--- config.mk ---
export PLATFORM = ihp-sg13g2
export DESIGN_NAME = picoblaze_irq_scheduler
export DESIGN_NICKNAME = d
export VERILOG_FILES = /design/src/rtl/picoblaze_irq_pkg.sv /design/src/rtl/irq_rr_arbiter.sv /design/src/rtl/picoblaze_irq_scheduler.sv
export SDC_FILE = /design/constraint.sdc
export NUM_CORES = 1
export LEC_CHECK = 0
export BUFFER_PORTS_ARGS = -buffer_cell sg13g2_buf_2
export CAP_MARGIN = 10
export CORE_MARGIN = 22
export CORE_UTILIZATION = 45
export DETAILED_ROUTE_END_ITERATION = 8
export PLACE_DENSITY = 0.77
export SYNTH_ARGS = -nofsm -noshare
export SYNTH_HDL_FRONTEND = slang
export SYNTH_HIERARCHICAL = 1
export SYNTH_SLANG_ARGS = --single-unit
--- constraint.sdc ---
create_clock -name clk -period 2.05 [get_ports clk]
set_clock_uncertainty 0.1 [all_clocks]
set_input_delay 0.205 -clock clk [delete_from_list [all_inputs] [get_ports clk]]
set_output_delay 0.205 -clock clk [all_outputs]
set_load 0.02 [all_outputs]
--- src/rtl/picoblaze_irq_pkg.sv ---
// rtl/picoblaze_irq_pkg.sv - shared constants and types for the PicoBlaze interrupt scheduler
package picoblaze_irq_pkg;

  localparam int NUM_SRC = 4;

  localparam logic [7:0] OFS_STATUS = 8'd0;
  localparam logic [7:0] OFS_MASK   = 8'd1;
  localparam logic [7:0] OFS_PEND   = 8'd2;
  localparam logic [7:0] OFS_ACTIVE = 8'd3;
  localparam logic [7:0] OFS_OVR    = 8'd4;

  typedef enum logic [1:0] {
    ST_IDLE    = 2'd0,
    ST_REQ     = 2'd1,
    ST_SERVICE = 2'd2
  } state_t;

endpackage

--- src/rtl/irq_rr_arbiter.sv ---
// rtl/irq_rr_arbiter.sv - combinational round-robin winner select over four sources
module irq_rr_arbiter
  import picoblaze_irq_pkg::*;
(
  input  logic [NUM_SRC-1:0] req,
  input  logic [1:0]         last_grant,
  output logic               grant_valid,
  output logic [1:0]         grant_id
);

  logic [1:0] idx;

  // Walk from the farthest candidate back to last_grant+1 so the nearest requester overwrites.
  always_comb begin
    grant_valid = 1'b0;
    grant_id    = 2'd0;
    idx         = 2'd0;
    for (int i = NUM_SRC - 1; i >= 0; i--) begin
      idx = last_grant + 2'(i + 1);
      if (req[idx]) begin
        grant_valid = 1'b1;
        grant_id    = idx;
      end
    end
  end

endmodule

--- src/rtl/picoblaze_irq_scheduler.sv ---
// rtl/picoblaze_irq_scheduler.sv - round-robin interrupt scheduler with an I/O register window
module picoblaze_irq_scheduler #(
  parameter int         NUM_SRC   = 4,
  parameter logic [7:0] PORT_BASE = 8'h10
) (
  input  logic               clk,
  input  logic               reset_n,
  input  logic [NUM_SRC-1:0] irq_req,
  output logic               interrupt,
  input  logic               interrupt_ack,
  input  logic [7:0]         port_id,
  input  logic               write_strobe,
  input  logic [7:0]         out_port,
  input  logic               read_strobe,
  output logic [7:0]         rd_data
);

  import picoblaze_irq_pkg::*;

  state_t             state;
  logic [NUM_SRC-1:0] pending;
  logic [NUM_SRC-1:0] overrun;
  logic [NUM_SRC-1:0] mask;
  logic [1:0]         active_id;
  logic [1:0]         last_grant;

  logic               grant_valid;
  logic [1:0]         grant_id;
  logic               wr_mask, wr_pend, wr_eoi, wr_ovr;
  logic [NUM_SRC-1:0] ack_clr, pend_clr, ovr_clr;
  logic [7:0]         rd_next;
  logic               unused_bits;

  assign unused_bits = ^{read_strobe, out_port[7:NUM_SRC]};

  assign wr_mask = write_strobe && (port_id == PORT_BASE + OFS_MASK);
  assign wr_pend = write_strobe && (port_id == PORT_BASE + OFS_PEND);
  assign wr_eoi  = write_strobe && (port_id == PORT_BASE + OFS_ACTIVE);
  assign wr_ovr  = write_strobe && (port_id == PORT_BASE + OFS_OVR);

  assign ack_clr  = (state == ST_REQ && interrupt_ack) ? (NUM_SRC'(1) << active_id) : '0;
  assign pend_clr = ack_clr | (wr_pend ? out_port[NUM_SRC-1:0] : '0);
  assign ovr_clr  = wr_ovr ? out_port[NUM_SRC-1:0] : '0;

  irq_rr_arbiter u_arb (
    .req         (pending & mask),
    .last_grant  (last_grant),
    .grant_valid (grant_valid),
    .grant_id    (grant_id)
  );

  always_comb begin
    rd_next = 8'h00;
    if (port_id == PORT_BASE + OFS_STATUS)
      rd_next = {state == ST_REQ, state == ST_SERVICE, 4'b0000, active_id};
    else if (port_id == PORT_BASE + OFS_MASK)
      rd_next = {{(8 - NUM_SRC){1'b0}}, mask};
    else if (port_id == PORT_BASE + OFS_PEND)
      rd_next = {{(8 - NUM_SRC){1'b0}}, pending};
    else if (port_id == PORT_BASE + OFS_ACTIVE)
      rd_next = {6'b000000, active_id};
    else if (port_id == PORT_BASE + OFS_OVR)
      rd_next = {{(8 - NUM_SRC){1'b0}}, overrun};
  end

  // New requests are OR-ed in after the clears so a simultaneous set is never lost.
  always_ff @(posedge clk) begin
    if (!reset_n) begin
      pending <= '0;
      overrun <= '0;
      mask    <= '0;
      rd_data <= 8'h00;
    end else begin
      pending <= (pending & ~pend_clr) | irq_req;
      overrun <= (overrun & ~ovr_clr) | (irq_req & pending);
      if (wr_mask)
        mask <= out_port[NUM_SRC-1:0];
      rd_data <= rd_next;
    end
  end

  always_ff @(posedge clk) begin
    if (!reset_n) begin
      state      <= ST_IDLE;
      interrupt  <= 1'b0;
      active_id  <= 2'd0;
      last_grant <= 2'd3;
    end else begin
      case (state)
        ST_IDLE: begin
          if (grant_valid) begin
            active_id <= grant_id;
            interrupt <= 1'b1;
            state     <= ST_REQ;
          end
        end
        ST_REQ: begin
          if (interrupt_ack) begin
            interrupt <= 1'b0;
            state     <= ST_SERVICE;
          end
        end
        ST_SERVICE: begin
          if (wr_eoi) begin
            last_grant <= active_id;
            state      <= ST_IDLE;
          end
        end
        default: begin
          interrupt <= 1'b0;
          state     <= ST_IDLE;
        end
      endcase
    end
  end

endmodule

--- ihp-sg13g2_excerpts/config.mk ---
# From ihp-sg13g2/config.mk (excerpt)
# The design's config.mk overrides what is set with ?=.
export DONT_USE_CELLS += \
sg13g2_lgcp_1 \
sg13g2_sighold \
sg13g2_slgcp_1 \
sg13g2_dfrbp_2
export IO_PLACER_V ?= Metal2
export IO_PLACER_H ?= Metal3
export MIN_ROUTING_LAYER    ?= Metal2
export MAX_ROUTING_LAYER    ?= Metal5
--- ihp-sg13g2_excerpts/tech.lef ---
# From ihp-sg13g2/lef/sg13g2_tech.lef (excerpt)
LAYER Metal1
  TYPE ROUTING ;
  DIRECTION HORIZONTAL ;
  PITCH 0.42 ;
  WIDTH 0.16 ;
END Metal1
LAYER Metal2
  TYPE ROUTING ;
  DIRECTION VERTICAL ;
  PITCH 0.48 ;
  WIDTH 0.20 ;
END Metal2
LAYER Metal3
  TYPE ROUTING ;
  DIRECTION HORIZONTAL ;
  PITCH 0.42 ;
  WIDTH 0.20 ;
END Metal3
LAYER Metal4
  TYPE ROUTING ;
  DIRECTION VERTICAL ;
  PITCH 0.48 ;
  WIDTH 0.20 ;
END Metal4
LAYER Metal5
  TYPE ROUTING ;
  DIRECTION HORIZONTAL ;
  PITCH 0.42 ;
  WIDTH 0.20 ;
END Metal5
# From ihp-sg13g2/lef/sg13g2_stdcell.lef (excerpt)
SITE CoreSite
  CLASS CORE ;
  SIZE 0.48 BY 3.78 ;
END CoreSite
--- ihp-sg13g2_excerpts/setRC.tcl ---
# From ihp-sg13g2/setRC.tcl (excerpt)
# Resistance in kohm and capacitance in pF, per um of wire. Final timing uses extracted values instead.
set_layer_rc -layer Metal2 -resistance 2.53519E-03 -capacitance 1.69121E-04
set_layer_rc -layer Metal3 -resistance 1.54329E-03 -capacitance 1.82832E-04
set_layer_rc -layer Metal4 -resistance 6.31424E-04 -capacitance 1.66454E-04
set_layer_rc -layer Metal5 -resistance 6.84051E-04 -capacitance 8.57431E-05
set_wire_rc -signal -resistance 2.07259E-03 -capacitance 1.73072E-04
set_wire_rc -clock -resistance 2.48603E-03 -capacitance 1.44812E-04
--- ihp-sg13g2_excerpts/cells.lib ---
/* Parts of the Liberty data used for synthesis and timing (excerpt, values as in the source). It
   holds, for a selection of cell families, the type with the most instances after synthesis of the
   first run. Some cells of the worst setup path after layout of the first run are included. Delay
   tables are given for some arcs of that path, cut to the rows and columns near its slews and
   loads. Further tables are examples, with their first few index points only. Other cells,
   attributes and tables are omitted. */
/* ihp-sg13g2/lib/sg13g2_stdcell_typ_1p20V_25C.lib */
library (sg13g2_stdcell_typ_1p20V_25C) {
  delay_model : table_lookup;
  capacitive_load_unit (1,pf);
  leakage_power_unit : "1pW";
  time_unit : "1ns";
  voltage_unit : "1V";
  nom_temperature : 25;
  nom_voltage : 1.2;
  operating_conditions (sg13g2_stdcell_typ_1p20V_25C) {
    process : 1;
    temperature : 25;
    voltage : 1.2;
  }
  lu_table_template (TIMING_DELAY_7x7ds1) {
    variable_1 : input_net_transition;
    variable_2 : total_output_net_capacitance;
  }
  power_lut_template (passive_POWER_7x1ds1) {
    variable_1 : input_transition_time;
  }
  cell (sg13g2_a21oi_1) {
    area : 9.072;
    cell_leakage_power : 114.477;
    pin (Y) {
      direction : "output";
      function : "!((A1*A2)+B1)";
      timing () {
        related_pin : "A2";
        timing_sense : negative_unate;
        timing_type : combinational;
        cell_fall (TIMING_DELAY_7x7ds1) {
          index_1 ("0.0186, 0.0966");
          index_2 ("0.001, 0.0234");
          values ( \
            "0.0437264, 0.138243", \
            "0.0725252, 0.175583" \
          );
        }
      }
    }
    pin (A1) {
      direction : "input";
      capacitance : 0.00301392;
    }
    pin (A2) {
      direction : "input";
      capacitance : 0.00304949;
    }
    pin (B1) {
      direction : "input";
      capacitance : 0.00287829;
    }
  }
  cell (sg13g2_buf_1) {
    area : 7.2576;
    pin (X) {
      direction : "output";
      function : "A";
      timing () {
        related_pin : "A";
        timing_sense : positive_unate;
        timing_type : combinational;
        cell_fall (TIMING_DELAY_7x7ds1) {
          index_1 ("0.0186, 0.0966, 0.174");
          index_2 ("0.001, 0.0234, 0.039, 0.0648");
          values ( \
            "0.0526983, 0.107891, 0.142774, 0.200168", \
            "0.0854813, 0.142136, 0.177085, 0.234525", \
            "0.105421, 0.163464, 0.198522, 0.256115" \
          );
        }
      }
    }
    pin (A) {
      direction : "input";
      capacitance : 0.00226339;
    }
  }
  cell (sg13g2_buf_2) {
    area : 9.072;
    pin (X) {
      direction : "output";
      function : "A";
      timing () {
        related_pin : "A";
        timing_sense : positive_unate;
        timing_type : combinational;
        cell_fall (TIMING_DELAY_7x7ds1) {
          index_1 ("0.0186, 0.0966, 0.174");
          index_2 ("0.001, 0.0468");
          values ( \
            "0.0610477, 0.122568", \
            "0.0973287, 0.160149", \
            "0.121182, 0.185907" \
          );
        }
      }
    }
    pin (A) {
      direction : "input";
      capacitance : 0.00261926;
    }
  }
  cell (sg13g2_dfrbpq_1) {
    area : 48.9888;
    cell_leakage_power : 510.516;
    pin (Q) {
      direction : "output";
      function : "IQ";
    }
    pin (CLK) {
      direction : "input";
      capacitance : 0.00276968;
      internal_power () {
        rise_power (passive_POWER_7x1ds1) {
          index_1 ("0.0186, 0.0966");
          values ( \
            "0.0110468, 0.0106605" \
          );
        }
      }
    }
    pin (D) {
      direction : "input";
      capacitance : 0.00141962;
    }
    pin (RESET_B) {
      direction : "input";
      capacitance : 0.00508666;
    }
    ff (IQ,IQN) {
      clear : "RESET_B'";
      clocked_on : "CLK";
      next_state : "D";
    }
  }
  cell (sg13g2_nand2_1) {
    area : 7.2576;
    cell_leakage_power : 81.2456;
    pin (Y) {
      direction : "output";
      function : "!(A*B)";
    }
    pin (A) {
      direction : "input";
      capacitance : 0.00288593;
    }
    pin (B) {
      direction : "input";
      capacitance : 0.00297812;
    }
  }
  cell (sg13g2_nand2b_1) {
    area : 9.072;
    pin (Y) {
      direction : "output";
      function : "!(!A_N*B)";
      timing () {
        related_pin : "A_N";
        timing_sense : positive_unate;
        timing_type : combinational;
        cell_rise (TIMING_DELAY_7x7ds1) {
          index_1 ("0.174, 0.3294, 0.6408");
          index_2 ("0.001, 0.0234");
          values ( \
            "0.106475, 0.173123", \
            "0.136113, 0.205001", \
            "0.176159, 0.251246" \
          );
        }
        cell_fall (TIMING_DELAY_7x7ds1) {
          index_1 ("0.0186, 0.0966");
          index_2 ("0.001, 0.0234");
          values ( \
            "0.0626503, 0.158686", \
            "0.0948581, 0.191487" \
          );
        }
      }
    }
    pin (A_N) {
      direction : "input";
      capacitance : 0.00224218;
    }
    pin (B) {
      direction : "input";
      capacitance : 0.00302537;
    }
  }
  cell (sg13g2_nor4_2) {
    area : 21.7728;
    pin (Y) {
      direction : "output";
      function : "!(A+B+C+D)";
      timing () {
        related_pin : "B";
        timing_sense : negative_unate;
        timing_type : combinational;
        cell_rise (TIMING_DELAY_7x7ds1) {
          index_1 ("0.0186, 0.0966, 0.174, 0.3294");
          index_2 ("0.001, 0.0468");
          values ( \
            "0.106402, 0.381209", \
            "0.131772, 0.407908", \
            "0.148284, 0.429142", \
            "0.171035, 0.469407" \
          );
        }
      }
    }
    pin (A) {
      direction : "input";
      capacitance : 0.00575888;
    }
    pin (B) {
      direction : "input";
      capacitance : 0.00571716;
    }
    pin (C) {
      direction : "input";
      capacitance : 0.00567206;
    }
    pin (D) {
      direction : "input";
      capacitance : 0.00553397;
    }
  }
}
# Word-level counts from Yosys, hierarchy flattened
# Cells that the tools add are included.
# op_classes
n_addsub	3
magnitude_cmp	4
eq_ne	10
shifts	1
n_mux	31
n_bitwise	11
reduce_logical	12
# op_table
cell	count
$eq A8 B5 Y1 const B	5
$mux W4	7
$and A4 B4 Y4	4
$mux W2	7
$lt A2 B3 Y1 const B	4
$or A4 B4 Y4	3
$mux W1	10
$bmux W1 S2	4
$mux W8	1
$not A4 Y4	2
$ne A2 B2 Y1 const B	3
$pmux W2 S3	1
$reduce_and A3 Y1	2
$logic_and A1 B1 Y1	5
$reduce_or A5 Y1	1
$add A2 B2 Y2 const B	2
$reduce_and A2 Y1	2
$shl A1 B2 Y4 const A	1
$pmux W1 S3	1
$add A2 B1 Y2 const B	1
$eq A2 B1 Y1 const B	1
$eq A2 B2 Y1 const B	1
$logic_not A2 Y1	1
$not A1 Y1	2
$reduce_or A2 Y1	1
# word_totals
ff_bits	27
out_inout_bits	9
elab_cells	82

# Logic depth before layout (Yosys ltp)
# Gate-level depths: netlist of the first run.
# depth
word_depth	9
ltp_mapped	6
depth_no_buf	6

# Hierarchy
# The synthesis of the first run kept the hierarchy.
# modules_own_cells
module	instances	cells_each	area_each_um2	seq_area_each_um2
picoblaze_irq_scheduler	1	160	2509.2	1224.7
irq_rr_arbiter	1	15	141.5	0.0

# Least setup slack after synthesis of the first run
# No wires, ideal clock.
# synth_timing
kind	input to register
startpoint	input port_id[3]
endpoint	register last_grant[0]
setup_time_ps	126
arrival_time_ps	811
required_ps	1824
path_slack_ps	1013
cell_stages	5
n_path_buf	1
cell_sequence	or2_2 > buf_8 > or4_2 > o21ai_1 > nand3_1
# synth_between
elab_chain_cells	3
# synth_lines
item	line	text
from (decl)	picoblaze_irq_scheduler.sv:11	input logic [7:0] port_id,
$eq A8 B5 Y1	picoblaze_irq_scheduler.sv:38	assign wr_eoi = write_strobe && (port_id == PORT_BASE + OFS_ACTIVE);
$logic_and A1 B1 Y1	picoblaze_irq_scheduler.sv:38	
$reduce_and A2 Y1 (no source line)	-	
to (signal assigned)	picoblaze_irq_scheduler.sv:105	last_grant <= active_id;
to (decl)	picoblaze_irq_scheduler.sv:25	logic [1:0] last_grant;
# No other way between the ends.
# A chain may end at the register's enable or synchronous reset.

# Final worst setup path of the first run
# layout_timing
startpoint	input port_id[5]
endpoint	register mask[0]
# layout_between
elab_chain_cells	2
# layout_lines
item	line	text
$eq A8 B5 Y1	picoblaze_irq_scheduler.sv:36	assign wr_mask = write_strobe && (port_id == PORT_BASE + OFS_MASK);
$logic_and A1 B1 Y1	picoblaze_irq_scheduler.sv:36	
to (signal assigned)	picoblaze_irq_scheduler.sv:77	mask <= out_port[NUM_SRC-1:0];
to (decl)	picoblaze_irq_scheduler.sv:23	logic [NUM_SRC-1:0] mask;
# No other way between the ends.

# Use of the excerpt's cells after synthesis of the first run
# synth_cell_usage
cell_type	count	area_um2
dfrbpq_1	25	1224.7
a21oi_1	22	199.6
nand2_1	17	123.4
nand2b_1	15	136.1
buf_1	4	29.0
nor4_2	2	43.5
types not in the excerpt (22)	90	894.3
total	175	2650.6

# Slew, load and delay along the final worst setup path of the first run
# With extracted wires. A load is pins plus wire; the timer also models wire resistance, so a delay can differ from the table's value at that load.
# layout_path_start
kind	input to register
port_arrival_ns	0.2050
# layout_arcs
cell_type	arc	edge_in_out	input_wire_delay_ns	input_transition_ns	load_pF	cell_delay_ns	out_arrival_ns
buf_2	A -> X	fall -> fall	0.0001	0.0001	0.0029	0.0550	0.2601
nand2b_1	A_N -> Y	fall -> fall	0.0000	0.0178	0.0169	0.1302	0.3903
buf_1	A -> X	fall -> fall	0.0002	0.1070	0.0296	0.1585	0.5490
nor4_2	B -> Y	fall -> rise	0.0005	0.0978	0.0379	0.3537	0.9032
nand2b_1	A_N -> Y	rise -> rise	0.0014	0.3640	0.0037	0.1490	1.0537
a21oi_1	A2 -> Y	rise -> fall	0.0000	0.0399	0.0031	0.0608	1.1145
# layout_path_end
arrival_time_ns	1.1145
required_ns	2.0240
path_slack_ns	0.9095

==> results of run 1 <==
[placed cells by master (no fill, tap or decap), drive strengths merged, types with 4 or more instances in the layout]
master | Yosys | routed
buf | 8 | 37
dfrbpq | 25 | 25
tiehi | 1 | 25
a21oi | 22 | 22
inv | 14 | 17
nand2 | 17 | 17
o21ai | 16 | 16
nand2b | 15 | 15
nor4 | 7 | 7
nand3 | 6 | 6
nor2 | 5 | 5
nor2b | 5 | 5
a22oi | 5 | 5
or2 | 5 | 5
and2 | 4 | 4
and3 | 4 | 4
a221oi | 4 | 4
nand3b | 4 | 4
or4 | 4 | 4
[kinds of logic (layout without fill, tap and decap cells)]
kind of cell    after synthesis  count (layout)  synth area share
compound gates               47              47             0.172
xor+xnor                      1               1           0.00548
buf+inv                      22              54            0.0650
flops                        25              25             0.462
mux                           1               1           0.00685
other cells                   2              27           0.00548
simple gates                 77              77             0.283
[worst reg2reg max path: stages, from the launching register on]
cell,delay (ns)
dfrbpq_1,0.22
and2_1,0.16
or4_1,0.11
nand2b_1,0.13
nor2_1,0.11
nand2_1,0.08
a21oi_1,0.07
[where the power goes]
part / internal (mW) / switching (mW)
clock network: 0.0945 / 0.104
registers: 0.663 / 0.00527
logic: 0.0235 / 0.0349
total: 0.781 / 0.144
[sequential cells by signal (all words and copies together) (netlist names)]
| signal | cells |
|---|---|
| rd_data | 6 |
| overrun | 4 |
| state | 2 |
| last_grant | 2 |
| interrupt | 1 |
| active_id | 2 |
| mask | 4 |
| pending | 4 |
[area by class of cell]
| cell class | instances | area (um2) | area share |
|---|---|---|---|
| multi-input cells | 126 | 1240 | 0.399 |
| flip-flops and latches | 25 | 1220 | 0.395 |
| repair buffers | 32 | 279 | 0.0900 |
| tie cells | 27 | 196 | 0.0631 |
| inverters | 14 | 76.2 | 0.0245 |
| clock buffers | 5 | 72.6 | 0.0234 |
| clock inverters | 3 | 16.3 | 0.00526 |
[per-stage QoR]
step                      hold WS (ns)  utilization  setup WS, ns
final                           0.0851        0.538         0.909
after detailed placement         0.201        0.523         0.720
after CTS                       0.0783        0.538         0.926
after global placement           0.193        0.523         0.730
after floorplan                  0.166            -          1.01
after global routing            0.0718        0.538         0.800
[layer usage]
layer	global-route usage	vias up	share of wire
Metal1	-	710	-
Metal3	0.0756	18	0.42
Metal2	0.133	542	0.56
Metal4	0	0	0.015
Metal5	0	-	0
[path summary, 6_finish.rpt]
kind	start	to	slack [ns]	depth (start not counted)
setup / recovery	port_id[5]	mask[0]	0.91	6
hold reg to reg	overrun[1]	overrun[1]	0.22	2
setup reg to reg	pending[3]	active_id[1]	0.94	6
hold / removal	reset_n	last_grant[0]	0.09	2
==> run metrics, run 1 <==
fin cells 232; Via Count 1270; Post-CTS Setup Inserts 0; worst path arrival time 1.11 ns; run status complete, no violations; top area cells in the synthesized netlist dfrbpq_1, a21oi_1, o21ai_1; critical path's top delay family simple AND/OR/NAND/NOR gates; IO buf count 26; Starting DRT DRC Count 88; Final Total Pwr 0.925 mW; crit path kind primary input to flop; max-capacitance violation count 0; Initial Util 0.459; chip width 121 um; CTS Hold Bufs 0; diodes inserted 0; prevailing post-synth register cell dfrbpq_1; drt pass-1 iters 4; TritonCTS buffer count 5; Worst path most repeated cell nand2b_1; antenna-violating nets left 0; setup TNS 0 ns; Cells after Synth 175; Slew @ Worst Pin 0.364 ns; I/O Pins 34; endpoints failing setup 0; vias per inst 5.47; final wirelength 4950 um; RSZ-0062 raised after global routing no; worst vdd ir 1970 uV; Yosys warning count 4; Rows 20; crit path max fanout 8; core area 5770 um2; Worst slew margin 0.855; Syn Std Cell Area 2650 um2; Buffers & Inverters on Critical Path 2; # clock sinks 25; number of global-route vias before repair 1396; pins over their fanout limit 0; Final period util 0.556; Remaining DRCs 0; Finished Cell Area 3100 um2; most frequent cell after synthesis dfrbpq_1; global-route wire length before repair 8040 um; DIE AREA 14600 um2; Final Hold Fails 0; CP required 2.02 ns; fin crit period 1.14 ns; Synth top cells by count dfrbpq_1, a21oi_1, nand2_1; f_max 0.877 GHz; crit end category flop; Global Route Usage Sum 0.0503; clock latency on the worst-skew pair 0.19 ns; largest net degree at the start of global routing 9; Post-CTS Resized 0; wire length per cell after detailed routing 21.3 um; Yosys top cell area share 0.462; Yosys top cell by area dfrbpq_1; share of layout cells above drive strength 1 0.155; post-synthesis register bit count 25; DR WL Metal4 76 um; number of H-tree levels 2; crit-path cells buf_2 -> nand2b_1 -> buf_1 -> nor4_2 -> nand2b_1 -> a21oi_1; routed length on Metal2 2780 um; clock buffer depth 2; tap cells 0; Leak 174 nW; Placed Cells 224; chip height 121 um; WL Metal3 2090 um; placed cell areas 3020 um2; Clock Pin Slew Worst Setup and Hold Paths 0.05 ns; Hold WC Path Type primary input to flop; CTS tree done; Layout Area Growth over Synthesis 17.1%; fill cell count 352; Startpoint Class primary input; antenna violations before repair 0; Max stage delay on crit path 0.35 ns; gr ovfl total 0; routability congestion estimate 0.487; Synth cell types 28; nets 256; Root Driver buf_4; Final Max Slew Viols 0; fraction of the yosys area taken by sequential cells 0.462; post-DP HPWL 3920 um; total power per unit cell area 298 nW/um2; post-synthesis area per instance 15.1 um2; slowest CP cell nor4_2
Note: power is estimated with default switching activity, not from simulation.
==> inputs of run 2 (changes only) <==
==> constraint.sdc (replaced) <==
create_clock -name clk -period 1.2 [get_ports clk]
set_clock_uncertainty 0.1 [all_clocks]
set_input_delay 0.12 -clock clk [delete_from_list [all_inputs] [get_ports clk]]
set_output_delay 0.12 -clock clk [all_outputs]
set_load 0.02 [all_outputs]
==> run 2 against run 1 <==
First-iteration DRC count down 35%. Global-route usage barely moved. Clock-buffer cell count is the same. Die area unchanged. Wire length grew 5.3%. Sequential cell count stayed put. Design area increased by 3.1%. Sequential share of layout area is 1.2 points lower. Critical endpoint is now active_id[0]. Largest power group unchanged.
==> run metrics, run 2 (same netlist as run 1, synthesis figures left out) <==
core area 5770 um2 (unchanged); final wirelength 5210 um (+5.3%); Rows 20 (unchanged); Startpoint Class flop; DIE AREA 14600 um2 (unchanged); max-capacitance violation count 0 (unchanged); reg2reg end active_id[0]; drt pass-1 iters 4 (unchanged); max reg flops 6 (unchanged); Final period util 0.896; crit end category flop; hold path depth 3 (+1); Remaining DRCs 0 (unchanged); chip height 121 um (unchanged); f_max 0.930 GHz; post-DP HPWL 4110 um (+4.9%); routed length on Metal2 2810 um (+1.4%); chip width 121 um (unchanged); R2R setup slack 0.13 ns (-0.81 ns); RSZ-0062 raised after global routing no; run status complete, no violations; commonest cells after routing, fill and taps aside buf_2, dfrbpq_1, tiehi; total power per unit cell area 497 nW/um2 (+67%); diodes inserted 0 (unchanged); clock latency on the worst-skew pair 0.20 ns (about the same); routability congestion estimate 0.490 (+0.78%); most flop-heavy register rd_data; vias per inst 5.79 (+5.8%); nets 264 (+3.1%); fin crit period 1.07 ns; clock buffer depth 2 (unchanged); hold_sp out_port[2]; Via Count 1390 (+9.4%); Leak 170 nW (-2.5%); Final Hold Fails 0 (unchanged); crit path max fanout 5 (-3); crit path kind flop to flop; Finished Cell Area 3200 um2 (+3.1%); worst vdd ir 4420 uV (+120%); IO buf count 26 (unchanged); setup TNS 0 ns (unchanged); pins over their fanout limit 0 (unchanged); I/O Pins 34 (unchanged); Initial Util 0.459 (unchanged); number of H-tree levels 2 (unchanged); largest net degree at the start of global routing 9 (unchanged); worst path arrival time 1.04 ns (-0.07 ns); Worst slew margin 0.886 (+0.0315); # clock sinks 25 (unchanged); fill cell count 351 (-0.28%); Starting DRT DRC Count 57 (-35%); share of layout cells above drive strength 1 0.163 (+0.00733); gr ovfl total 0 (unchanged); path depth of the worst reg2reg path 6 (unchanged); CP required 1.17 ns (-0.85 ns); Final Max Slew Viols 0 (unchanged); antenna-violating nets left 0 (unchanged); Root Driver buf_4; TritonCTS buffer count 5 (unchanged); R2R Path Start pending[1]; Hold WC Path Type primary input to flop; leading cell type in the layout, fill and taps excluded buf_2; Min-Delay Endpoint mask[2]; placed cell areas 3070 um2 (+1.9%); wire length per cell after detailed routing 21.7 um (+1.8%); global-route wire length before repair 8050 um (about the same); number of global-route vias before repair 1358 (-2.7%); DR WL Metal4 132 um (+74%); antenna violations before repair 0 (unchanged); Clock Pin Slew Worst Setup and Hold Paths 0.05 ns (about the same); Global Route Usage Sum 0.0506 (+0.000288); Post-CTS Setup Inserts 0 (unchanged); tap cells 0 (unchanged); Slew @ Worst Pin 0.285 ns (-0.0789 ns); endpoints failing setup 0 (unchanged); Layout Area Growth over Synthesis 20.7%; CTS tree done; WL Metal3 2260 um (+8.1%)
-- run 2: per-stage QoR --
step / setup WS (ns) / utilization / power, mW / hold slack [ns] / cells
6_report: 0.125 / 0.555 / 1.59 / 0.00500 / 240
5_1_grt: 0.0426 / 0.555 / 1.65 / 0.00157 / 240
4_1_cts: 0.0598 / 0.554 / 1.60 / 0.00101 / 240
3_5_place_dp: 0.0300 / 0.533 / 1.26 / 0.196 / 230
3_3_place_gp: 0.0679 / 0.533 / 1.26 / 0.194 / 230
2_1_floorplan: 0.248 / - / 1.22 / 0.0807 / 200
-- run 2: per-layer routing --
| layer | track usage | part of all wire |
|---|---|---|
| Metal3 | 0.0741 | 0.43 |
| Metal2 | 0.137 | 0.54 |
| Metal4 | 0 | 0.025 |
| Metal5 | 0 | 0 |
-- run 2: final cells by class --
class / count / area, um2 / area share
multi-input cells: 126 / 1240 / 0.389
flip-flops and latches: 25 / 1220 / 0.383
repair buffers: 40 / 370 / 0.116
tie cells: 27 / 196 / 0.0612
inverters: 14 / 76.2 / 0.0238
clock buffers: 5 / 72.6 / 0.0227
clock inverters: 3 / 16.3 / 0.00510
-- run 2: worst max path at each step --
stage                    endpoint  slack [ns]        from  cells after the start
finish               active_id[0]        0.13  pending[1]                      6
global route         active_id[0]        0.04  pending[2]                      6
CTS                  active_id[0]        0.06  pending[2]                      6
detailed placement     rd_data[1]        0.03  port_id[6]                      6
global placement       rd_data[0]        0.07  port_id[6]                      6
floorplan           last_grant[0]        0.25  port_id[3]                      5
-- run 2: what timing repair did --
item / 4_1_cts / 5_1_grt
resized for setup: 0 / 1
hold endpoints to repair: 3 / 0
setup endpoints to repair: 0 / 2
hold buffers: 2 / 0
-- run 2: power by group --
part           total, mW  switching (mW)  internal, mW
Sequential          1.14         0.00829          1.13
Combinational      0.109          0.0626        0.0464
Clock              0.342           0.180         0.161
Total               1.59           0.251          1.34
-- run 2: critical path, cell delays in order (launching register included) --
cell	delay, ns
dfrbpq_1	0.22
and2_1	0.15
or4_1	0.12
nand2b_2	0.09
nor2_1	0.11
nand2_1	0.07
a21oi_1	0.08
==> inputs of run 3 (changes only) <==
--- a/config.mk
+++ b/config.mk
@@ -11,6 +11,7 @@
 export CORE_UTILIZATION = 45
 export DETAILED_ROUTE_END_ITERATION = 8
 export PLACE_DENSITY = 0.77
+export SETUP_SLACK_MARGIN = 0.5
 export SYNTH_ARGS = -nofsm -noshare
 export SYNTH_HDL_FRONTEND = slang
 export SYNTH_HIERARCHICAL = 1
==> constraint.sdc (replaced) <==
create_clock -name clk -period 1.3 [get_ports clk]
set_clock_uncertainty 0.1 [all_clocks]
set_input_delay 0.13 -clock clk [delete_from_list [all_inputs] [get_ports clk]]
set_output_delay 0.13 -clock clk [all_outputs]
set_load 0.02 [all_outputs]
==> run 3 against run 2 <==
Total power fell by 4.9%. Combinational power rose by 27%. Maximum frequency rose by 2.7%. Critical path depth did not move. Utilization rose by 7.7 points. Global-route usage rose by 0.69 points. Wire length rose by 13%. Largest power group unchanged.
==> run metrics, run 3 (same netlist as run 1, synthesis figures left out) <==
run status complete, no violations; worst vdd ir 3350 uV (-24%); fin worst setup slack 0.254 ns (+0.128 ns); total power per unit cell area 415 nW/um2 (-16%); clock buffer depth 2 (unchanged); post-DP HPWL 4100 um (-0.12%); fin crit period 1.05 ns (-0.0285 ns); core area 5770 um2 (unchanged); Final Hold Fails 0 (unchanged); Slew @ Worst Pin 0.233 ns (-0.0521 ns); commonest cells after routing, fill and taps aside buf_2, tiehi, buf_1; setup TNS 0 ns (unchanged); IO buf count 26 (unchanged); crit end category flop; crit-path cells and2_2 -> or4_1 -> nand2b_1 -> buf_2 -> o21ai_1 -> a21oi_1; antenna violations before repair 0 (unchanged); tap cells 0 (unchanged); antenna-violating nets left 0 (unchanged); Global Route Usage Sum 0.0575 (+0.00690); Root Driver buf_4; fill cell count 313 (-11%); CTS tree done; critical path's top delay family simple AND/OR/NAND/NOR gates; WL Metal3 2400 um (+5.9%); Startpoint Class flop; Layout Area Growth over Synthesis 37.4%; I/O Pins 34 (unchanged); Hold WC Path Type primary input to flop; routability congestion estimate 0.493 (+0.61%); Rows 20 (unchanged); Finished Core Util 0.631 (+0.0767); WHS 0.0161 ns (+0.0111 ns); max-capacitance violation count 0 (unchanged); Leak 152 nW (-10%); final wirelength 5910 um (+13%); vias per inst 5.58 (-3.7%); DIE AREA 14600 um2 (unchanged); # clock sinks 25 (unchanged); Via Count 1473 (+6.0%); slowest CP cell or4_1; number of global-route vias before repair 1465 (+7.9%); global-route wire length before repair 9010 um (+12%); largest net degree at the start of global routing 9 (unchanged); chip height 121 um (unchanged); number of H-tree levels 2 (unchanged); Buffers & Inverters on Critical Path 1 (+1); DR WL Metal4 258 um (+95%); Clock Pin Slew Worst Setup and Hold Paths 0.05 ns (about the same); Placed Cells 227 (-1.3%); Worst slew margin 0.907 (+0.0208); pins over their fanout limit 0 (unchanged); diodes inserted 0 (unchanged); CP required 1.26 ns (+0.09 ns); fin cells 264 (+10%); clock latency on the worst-skew pair 0.20 ns (about the same); Initial Util 0.459 (unchanged); max reg flops 6 (unchanged); Max stage delay on crit path 0.21 ns (about the same); f_max 0.956 GHz (+2.7%); chip width 121 um (unchanged); crit path kind flop to flop; endpoints failing setup 0 (unchanged); RSZ-0062 raised after global routing yes; crit path max fanout 4 (-1); Final Max Slew Viols 0 (unchanged); share of layout cells above drive strength 1 0.303 (+0.141); Remaining DRCs 0 (unchanged); Final period util 0.805 (-0.0908); nets 288 (+9.1%); Starting DRT DRC Count 125 (+120%); leading cell type in the layout, fill and taps excluded buf_2; most flop-heavy register rd_data; pre-CTS setup slack 0.0927 ns (+0.0626 ns); gr ovfl total 0 (unchanged); TritonCTS buffer count 5 (unchanged); routed length on Metal2 3250 um (+15%); wire length per cell after detailed routing 22.4 um (+3.1%); worst path arrival time 1.01 ns (-0.03 ns); drt pass-1 iters 4 (unchanged)
==> run 3: cell count changes in the layout (fill, tap and decap cells not counted), moves of 4 or more <==
| cell | before | now |
|---|---|---|
| and2_1 | 4 | 0 |
| and2_2 | 0 | 4 |
| buf_1 | 10 | 21 |
| buf_2 | 26 | 33 |
| buf_8 | 0 | 5 |
| dfrbpq_1 | 25 | 15 |
| dfrbpq_2 | 0 | 10 |
| nand2_1 | 17 | 11 |
| nand2_2 | 0 | 6 |
==> run 3: path summary, 6_finish.rpt <==
path | depth (start not counted) | to | start | slack, ns
worst min register to register | 2 | overrun[3] | overrun[3] | 0.22
worst max register to register | 6 | active_id[0] | pending[1] | 0.25
worst max-delay path | 6 | active_id[0] | pending[1] | 0.25
worst min-delay path | 3 | mask[3] | out_port[3] | 0.02
==> run 3: what timing repair did <==
item	in CTS	in global routing
endpoints found under the hold margin	1	1
endpoints found under the setup margin	25	25
pin swaps	28	10
hold buffers	1	1
setup buffers	26	1
gates resized for setup	38	14
==> run 3: report_power, final <==
part / total, mW / internal [mW] / switching (mW)
clock network: 0.321 / 0.149 / 0.171
registers: 1.05 / 1.05 / 0.00587
logic: 0.138 / 0.0675 / 0.0706
==> run 3: per-layer routing <==
metal	up-vias	track usage	part of all wire
Metal5	-	0	0
Metal4	0	0.00201	0.044
Metal3	52	0.0826	0.41
Metal2	644	0.155	0.55
Metal1	777	-	-
==> run 3: worst reg2reg max path, delay by kind of cell (launching register included) <==
| family | cells | stage delay (ns) |
|---|---|---|
| compound gates | 2 | 0.14 |
| buf+inv | 1 | 0.10 |
| flops | 1 | 0.19 |
| simple gates | 3 | 0.39 |
==> run 3: layout make-up <==
class | count | area [um2] | share of cell area
clock buffers | 5 | 72.6 | 0.0199
tie cells | 27 | 196 | 0.0538
multi-input cells | 126 | 1330 | 0.364
inverters | 14 | 81.6 | 0.0224
clock inverters | 3 | 16.3 | 0.00448
flip-flops and latches | 25 | 1240 | 0.341
repair buffers | 64 | 708 | 0.194
==> run 3: per-stage QoR <==
stage	power, mW	instance area [um2]
2_1_floorplan	1.13	2840
6_report	1.51	3640
3_5_place_dp	1.16	3050
5_1_grt	1.56	3640
3_3_place_gp	1.16	3050
4_1_cts	1.51	3560
